==> src/rtl/skill_budget_sorter_pkg.sv <==
// Shared types for the skill budget sorter.
//   sbs_state_t       : controller states, in request order
//   sorting_element_t : one sort entry for the default configuration (W=16, N_SKILL=4).
//                       The top module declares its own parametrised copy of this layout.
package skill_budget_sorter_pkg;

  typedef enum logic [2:0] {
    S_IDLE,
    S_LOAD,
    S_SORT,
    S_ACC,
    S_OUT
  } sbs_state_t;

  localparam int SBS_DEFAULT_W       = 16;
  localparam int SBS_DEFAULT_N_SKILL = 4;

  // Cost sits in the high bits so that the whole packed word compares as the
  // {cost, idx} key; idx breaks ties, which is what makes the sort stable.
  typedef struct packed {
    logic [SBS_DEFAULT_W-1:0]               cost;
    logic [$clog2(SBS_DEFAULT_N_SKILL)-1:0] idx;
  } sorting_element_t;

endpackage

==> src/rtl/skill_budget_sorter_cmp_swap.sv <==
// sbs_cmp_swap: combinational compare-exchange of two sort elements.
// Ports:
//   en     : when low, both elements pass straight through
//   a, b   : packed {cost, idx} elements (a is the lower position)
//   lo, hi : the smaller key goes to lo and the larger key goes to hi
module sbs_cmp_swap #(
  parameter int EW = 18
) (
  input  logic          en,
  input  logic [EW-1:0] a,
  input  logic [EW-1:0] b,
  output logic [EW-1:0] lo,
  output logic [EW-1:0] hi
);

  logic swap;

  // idx values are unique within a request, so two keys are never equal.
  // The plain unsigned compare is therefore a strict and stable ordering.
  assign swap = en && (a > b);
  assign lo   = swap ? b : a;
  assign hi   = swap ? a : b;

endmodule

==> src/rtl/skill_budget_sorter.sv <==
// skill_budget_sorter: accepts an MP budget and N_SKILL skill costs, stably sorts
// the costs in ascending order, and spends MP greedily starting with the cheapest.
// Ports:
//   clk, rst                  : clock, synchronous active-high reset
//   start_valid/start_ready   : budget beat handshake (ready only while idle)
//   mp_budget                 : player MP for this request
//   cost_valid/cost_ready     : cost beat handshake (ready only while loading)
//   cost_data                 : cost of skill i, where i is the beat order
//   out_valid/out_ready       : result handshake; the result is held until it is accepted
//   out_used_cnt              : number of skills used
//   out_mp_left               : budget minus the sum of the used costs
//   out_used_mask             : bit i is set when skill i is used
//   out_rank                  : field i holds the sorted position of skill i (0 = cheapest)
module skill_budget_sorter
  import skill_budget_sorter_pkg::*;
#(
  parameter  int N_SKILL = 4,
  parameter  int W       = 16,
  localparam int IDX_W   = $clog2(N_SKILL)
) (
  input  logic                     clk,
  input  logic                     rst,
  input  logic                     start_valid,
  output logic                     start_ready,
  input  logic [W-1:0]             mp_budget,
  input  logic                     cost_valid,
  output logic                     cost_ready,
  input  logic [W-1:0]             cost_data,
  output logic                     out_valid,
  input  logic                     out_ready,
  output logic [IDX_W:0]           out_used_cnt,
  output logic [W-1:0]             out_mp_left,
  output logic [N_SKILL-1:0]       out_used_mask,
  output logic [N_SKILL*IDX_W-1:0] out_rank
);

  localparam int               EW   = W + IDX_W;
  localparam logic [IDX_W-1:0] LAST = IDX_W'(N_SKILL - 1);

  typedef struct packed {
    logic [W-1:0]     cost;
    logic [IDX_W-1:0] idx;
  } elem_t;

  sbs_state_t       state;
  // pass counts load beats, then sort passes, then accumulate steps
  logic [IDX_W-1:0] pass;
  logic [W-1:0]     budget;
  logic [W:0]       sum;
  elem_t            arr     [N_SKILL];
  elem_t            arr_nxt [N_SKILL];
  logic [IDX_W-1:0] rank_q  [N_SKILL];
  logic [N_SKILL-2:0] pair_en;
  logic [EW-1:0]    pair_lo [N_SKILL-1];
  logic [EW-1:0]    pair_hi [N_SKILL-1];
  elem_t            cur;
  logic [W:0]       sum_add;
  logic             fits;

  // One comparator per neighbouring pair. Even passes enable pairs 0-1, 2-3, ...
  // and odd passes enable pairs 1-2, 3-4, ...; the enabled pairs never overlap.
  for (genvar i = 0; i < N_SKILL - 1; i++) begin : g_pair
    assign pair_en[i] = (state == S_SORT) && (pass[0] == 1'(i % 2));
    sbs_cmp_swap #(.EW(EW)) u_cmp_swap (
      .en (pair_en[i]),
      .a  (arr[i]),
      .b  (arr[i+1]),
      .lo (pair_lo[i]),
      .hi (pair_hi[i])
    );
  end

  for (genvar i = 0; i < N_SKILL; i++) begin : g_rank
    assign out_rank[i*IDX_W +: IDX_W] = rank_q[i];
  end

  always_comb begin
    for (int j = 0; j < N_SKILL; j++) arr_nxt[j] = arr[j];
    for (int j = 0; j < N_SKILL - 1; j++) begin
      if (pair_en[j]) begin
        arr_nxt[j]   = elem_t'(pair_lo[j]);
        arr_nxt[j+1] = elem_t'(pair_hi[j]);
      end
    end
  end

  // The running sum never exceeds the budget, so W+1 bits cannot overflow.
  assign cur     = arr[pass];
  assign sum_add = sum + {1'b0, cur.cost};
  assign fits    = sum_add <= {1'b0, budget};

  always_ff @(posedge clk) begin
    if (rst) begin
      state         <= S_IDLE;
      start_ready   <= 1'b1;
      cost_ready    <= 1'b0;
      out_valid     <= 1'b0;
      pass          <= '0;
      budget        <= '0;
      sum           <= '0;
      out_used_cnt  <= '0;
      out_mp_left   <= '0;
      out_used_mask <= '0;
      for (int k = 0; k < N_SKILL; k++) begin
        arr[k]    <= '0;
        rank_q[k] <= '0;
      end
    end else begin
      case (state)
        S_IDLE: begin
          if (start_valid) begin
            budget        <= mp_budget;
            pass          <= '0;
            sum           <= '0;
            out_used_cnt  <= '0;
            out_mp_left   <= '0;
            out_used_mask <= '0;
            for (int k = 0; k < N_SKILL; k++) rank_q[k] <= '0;
            start_ready   <= 1'b0;
            cost_ready    <= 1'b1;
            state         <= S_LOAD;
          end
        end
        S_LOAD: begin
          if (cost_valid) begin
            arr[pass] <= '{cost: cost_data, idx: pass};
            if (pass == LAST) begin
              pass       <= '0;
              cost_ready <= 1'b0;
              state      <= S_SORT;
            end else begin
              pass <= pass + IDX_W'(1);
            end
          end
        end
        S_SORT: begin
          for (int k = 0; k < N_SKILL; k++) arr[k] <= arr_nxt[k];
          if (pass == LAST) begin
            // The last pass result is the final order, so all ranks are known here.
            for (int k = 0; k < N_SKILL; k++) rank_q[arr_nxt[k].idx] <= IDX_W'(k);
            pass  <= '0;
            state <= S_ACC;
          end else begin
            pass <= pass + IDX_W'(1);
          end
        end
        S_ACC: begin
          if (fits) begin
            sum                     <= sum_add;
            out_used_mask[cur.idx]  <= 1'b1;
            out_used_cnt            <= out_used_cnt + (IDX_W+1)'(1);
            if (pass == LAST) begin
              out_mp_left <= budget - sum_add[W-1:0];
              out_valid   <= 1'b1;
              state       <= S_OUT;
            end else begin
              pass <= pass + IDX_W'(1);
            end
          end else begin
            // The remaining elements cost at least as much as this one, so stop now.
            out_mp_left <= budget - sum[W-1:0];
            out_valid   <= 1'b1;
            state       <= S_OUT;
          end
        end
        S_OUT: begin
          if (out_ready) begin
            out_valid   <= 1'b0;
            start_ready <= 1'b1;
            state       <= S_IDLE;
          end
        end
        default: begin
          state       <= S_IDLE;
          start_ready <= 1'b1;
          cost_ready  <= 1'b0;
          out_valid   <= 1'b0;
        end
      endcase
    end
  end

endmodule

==> config.mk <==
export PLATFORM = ihp-sg13g2
export DESIGN_NAME = skill_budget_sorter
export DESIGN_NICKNAME = d
export VERILOG_FILES = /design/src/rtl/skill_budget_sorter_pkg.sv /design/src/rtl/skill_budget_sorter_cmp_swap.sv /design/src/rtl/skill_budget_sorter.sv
export SDC_FILE = /design/constraint.sdc
export NUM_CORES = 1
export LEC_CHECK = 0
export BUFFER_PORTS_ARGS = -buffer_cell sg13g2_buf_2
export CAP_MARGIN = 20
export CORE_ASPECT_RATIO = 1.4
export CORE_MARGIN = 20
export CORE_UTILIZATION = 57
export CTS_CLUSTER_SIZE = 5
export DETAILED_ROUTE_END_ITERATION = 7
export HOLD_SLACK_MARGIN = 0.1
export PLACE_DENSITY = 0.88
export SLEW_MARGIN = 25
export SYNTH_ARGS = -nofsm -noshare
export SYNTH_HDL_FRONTEND = slang
export SYNTH_SLANG_ARGS = --single-unit
==> constraint.sdc <==
create_clock -name clk -period 3.6 [get_ports clk]
set_input_delay 0.18 -clock clk [delete_from_list [all_inputs] [get_ports clk]]
set_output_delay 0.18 -clock clk [all_outputs]
set_load 0.01 [all_outputs]
==> impl_metrics.csv <==
group,metric,value,unit
run_status,violations_in_the_final_reports,"max-fanout violations, negative setup slack",
worst_setup_path,critical_path_required,3.85,ns
finish,final_nets,2111,
global_routing,grt_util_all_layers,12.8,%
timing,finalMaxSlewViolations,0,
logic_synthesis,synth.ff_latch_count,146,
logic_synthesis,leading_cell_types_by_total_area_after_synthesis,"dfrbpq_1, nand2_1, buf_1, xnor2_1, a21oi_1",
global_routing,wire_length_of_the_first_global_routing_pass,85500,µm
route,firstDrtPassIters,5,
finish,antenna_cells_inserted,0,
worst_setup_path,critical_path.max_stage_delay,0.25,ns
finish,area_growth,20.6,%
finish,fillCellCount,1715,
timing,worst_pin_slew,0.447,ns
pwr,cellLeakagePower,921,nW
cts,worstSkewPairLatency,0.38,ns
finish,final-seq-area,7160,µm²
logic_synthesis,synth_top_flop_cell,"dfrbpq_1",
timing,max_fanout_violation_count,1,
logic_synthesis,synth_most_common_cell,"nand2_1",
die,floorplan.core_area,38500,µm²
run_status,outcome,"finished, violations left",
pwr,vdd_drop_max,3.04,mV
timing,final.hold.worst_slack,0.243,ns
die,io_pins,71,
finish,finalInstanceArea,26900,µm²
cts,tritoncts_clock_tree,"done",
worst_setup_path,cp.buffers_inverters,7,
logic_synthesis,synth_area_per_cell,13.2,µm²
timing,rsz0062_at_grt,"yes",
die,die_area,56800,µm²
route,detail_route.wl_per_cell,27.8,µm
pwr,fin_total_pwr,5.56,mW
cts,cts.reportedPaths.clkPinSlew,0.03,ns
worst_hold_path,worstHoldPathType,"primary input to flop",
cts,cts_inserted_buffers,49,
die,die_h,274,µm
timing,achievable_frequency,247,MHz
run,maxCapViolCount,0,
finish,finish.utilization,70.0,%
global_routing,first_global_vias,12700,
pwr,power_density,206,nW/µm²
timing,worst_slew_margin_rel,82.2,%
route,drc,0,
placed_design,place.port_buffers,70,
placed_design,placed_area,24200,µm²
worst_setup_path,maximum_fanout_along_the_worst_path,5,
logic_synthesis,synth-seq-area-share,32.0,%
placed_design,dpl.hpwl,41500,µm
worst_setup_path,critPathArrivalTime,4.29,ns
worst_setup_path,worst_path_dominant_cell_family,"simple AND/OR/NAND/NOR gates",
global_routing,grt_antenna_before_repair,0,
logic_synthesis,post_synth_inst_count,1695,
worst_setup_path,cp-start-kind,"flop",
timing,timing.final.crit_period,4.04,ns
timing,clock-skew-final,0.0120,ns
cts,clock_path_buffers,3,
cts,cts.sink_count,146,
timing,post_route_setup_slack,-0.442,ns
cts,h-tree-depth,5,
finish,drive_gt1_share,11.5,%
placed_design,gp_congestion,0.543,
timing,hold_viol_final,0,
route,final_routed_wirelength_across_all_metal_layers,58000,µm
route,detail-route-antenna-nets,0,
logic_synthesis,yosys.area.top_type,"dfrbpq_1",
route,detailroute.via_count,14300,
logic_synthesis,synth_largest_type_area_fraction,32.0,%
die,floorplan.initialDensity,58.0,%
worst_setup_path,timing.critical_path.slowest_stage_cell,"dfrbpq_2",
die,die_width,207,µm
global_routing,globalRouteOverflowTotal,0,
worst_setup_path,worstSetupPathType,"flop to flop",
global_routing,grt_max_degree,17,
route,drtIter0Drc,1500,
die,n_tap_cell,0,
logic_synthesis,synth.distinct_cells,39,
worst_setup_path,endpoint_kind,"flop",
finish,layout.cells.non_filler,2086,
timing,period_share,112,%
placed_design,dp_cells,1941,
die,num_rows,61,
logic_synthesis,ys_top_cells_by_count,"nand2_1, buf_1, dfrbpq_1",
cts,clock-root-buffer,"buf_8",
logic_synthesis,synthesis.yosys.warnings,1,
timing,setup_viol,10,
route,drt-vias-per-instance,6.87,
logic_synthesis,mappedNetlistArea,22300,µm²
finish,multi_input_gate_area_in_the_final_layout,12900,µm²
==> power breakdown <==
part | total [mW] | internal (mW) | switching (mW)
combinational | 1.29 | 0.554 | 0.731
sequential | 2.32 | 2.27 | 0.0506
clock | 1.95 | 1.33 | 0.622
==> cells by family (layout without fill, tap and decap cells) <==
| group | Yosys count | in the layout | synth area share (%) |
|---|---|---|---|
| buffers and inverters | 318 | 564 | 11.1 |
| other | 1 | 146 | 0.0325 |
| DFF | 146 | 146 | 32.0 |
| AOI/OAI and AO/OA | 371 | 371 | 17.2 |
| and+or+nand+nor | 705 | 705 | 27.2 |
| muxes | 52 | 52 | 5.83 |
| xor gates and xnor gates | 102 | 102 | 6.63 |
==> per-stage QoR <==
| stage | setup TNS [ns] | setup slack, ns |
|---|---|---|
| 2_1_floorplan | -0.0220 | -0.0220 |
| 3_3_place_gp | -0.200 | -0.0964 |
| 3_5_place_dp | -1.19 | -0.254 |
| 4_1_cts | -0.337 | -0.132 |
| 5_1_grt | -6.72 | -0.686 |
| 6_report | -2.63 | -0.442 |
==> repair_timing <==
action / 4_1_cts / 5_1_grt
setup endpoints to repair: 16 / 84
hold buffers: 34 / 0
setup buffers: 29 / 30
gates resized for setup: 18 / 44
hold endpoints to repair: 55 / 0
pin swaps: 16 / 38
==> layer usage <==
layer / track usage [%] / wire (µm) / vias to the layer above
Metal5: 0 / 111 / -
Metal4: 3.32 / 10800 / 31
Metal3: 15.4 / 19800 / 1383
Metal2: 34.6 / 27200 / 6428
Metal1: - / - / 6490
==> layout by cell type (no fill, tap or decap), types with 6 or more instances in the layout <==
| cell | netlist | final |
|---|---|---|
| a221oi_1 | 35 | 35 |
| and2_1 | 29 | 27 |
| nor3_1 | 57 | 52 |
| a22oi_1 | 87 | 87 |
| mux2_1 | 34 | 34 |
| dfrbpq_1 | 146 | 143 |
| nand4_1 | 19 | 19 |
| buf_2 | 41 | 112 |
| mux4_1 | 18 | 18 |
| buf_1 | 168 | 251 |
| o21ai_1 | 105 | 105 |
| nor2_1 | 128 | 124 |
| or2_1 | 28 | 28 |
| buf_8 | 8 | 41 |
| nand2_1 | 239 | 232 |
| buf_16 | 1 | 19 |
| a21oi_2 | 6 | 16 |
| nor3_2 | 3 | 8 |
| nor4_1 | 17 | 14 |
| or3_1 | 10 | 10 |
| nor4_2 | 6 | 9 |
| nor2_2 | 4 | 8 |
| nand2_2 | 1 | 8 |
| dlygate4sd3_1 | 0 | 34 |
| tiehi | 1 | 146 |
| xnor2_1 | 72 | 72 |
| nand3b_1 | 10 | 10 |
| inv_1 | 87 | 101 |
| a21o_1 | 22 | 21 |
| nand3_1 | 68 | 68 |
| and3_1 | 10 | 10 |
| xor2_1 | 30 | 30 |
| nand2b_1 | 44 | 43 |
| buf_4 | 13 | 6 |
| a21oi_1 | 114 | 104 |
| and4_1 | 8 | 7 |
| nor2b_1 | 21 | 19 |
==> state kept, by name, indices dropped and copies added, names as in the netlist, 2 cells and up, named ones only <==
register and flops:
out_used_cnt 3, arr 72, state 3, rank_q 8, out_used_mask 4, sum 17
pass 2, budget 16, out_mp_left 16
==> final timing paths <==
path	start	to	depth (start not counted)	slack, ns
max	flop	out_mp_left[15]	28	-0.44
min	start_valid	budget[14]	5	0.24
max reg2reg	flop	out_mp_left[15]	28	-0.44
min reg2reg	out_used_mask[0]	out_used_mask[0]	2	0.30
==> tightest hold or removal path, cell delays in order <==
cell	delay (ns)
buf_2	0.07
nor2b_1	0.09
and2_1	0.13
nand2_1	0.06
a21oi_1	0.05
==> final cells by class <==
type | instances | share of cell area, %
clock buffer | 49 | 5.58
clock inverter | 14 | 0.283
inverter | 87 | 1.76
multi-input combinational | 1230 | 47.8
sequential | 146 | 26.6
tie | 146 | 3.93
timing repair buffer | 414 | 14.1
No activity file was read; power rests on OpenSTA's default activity.
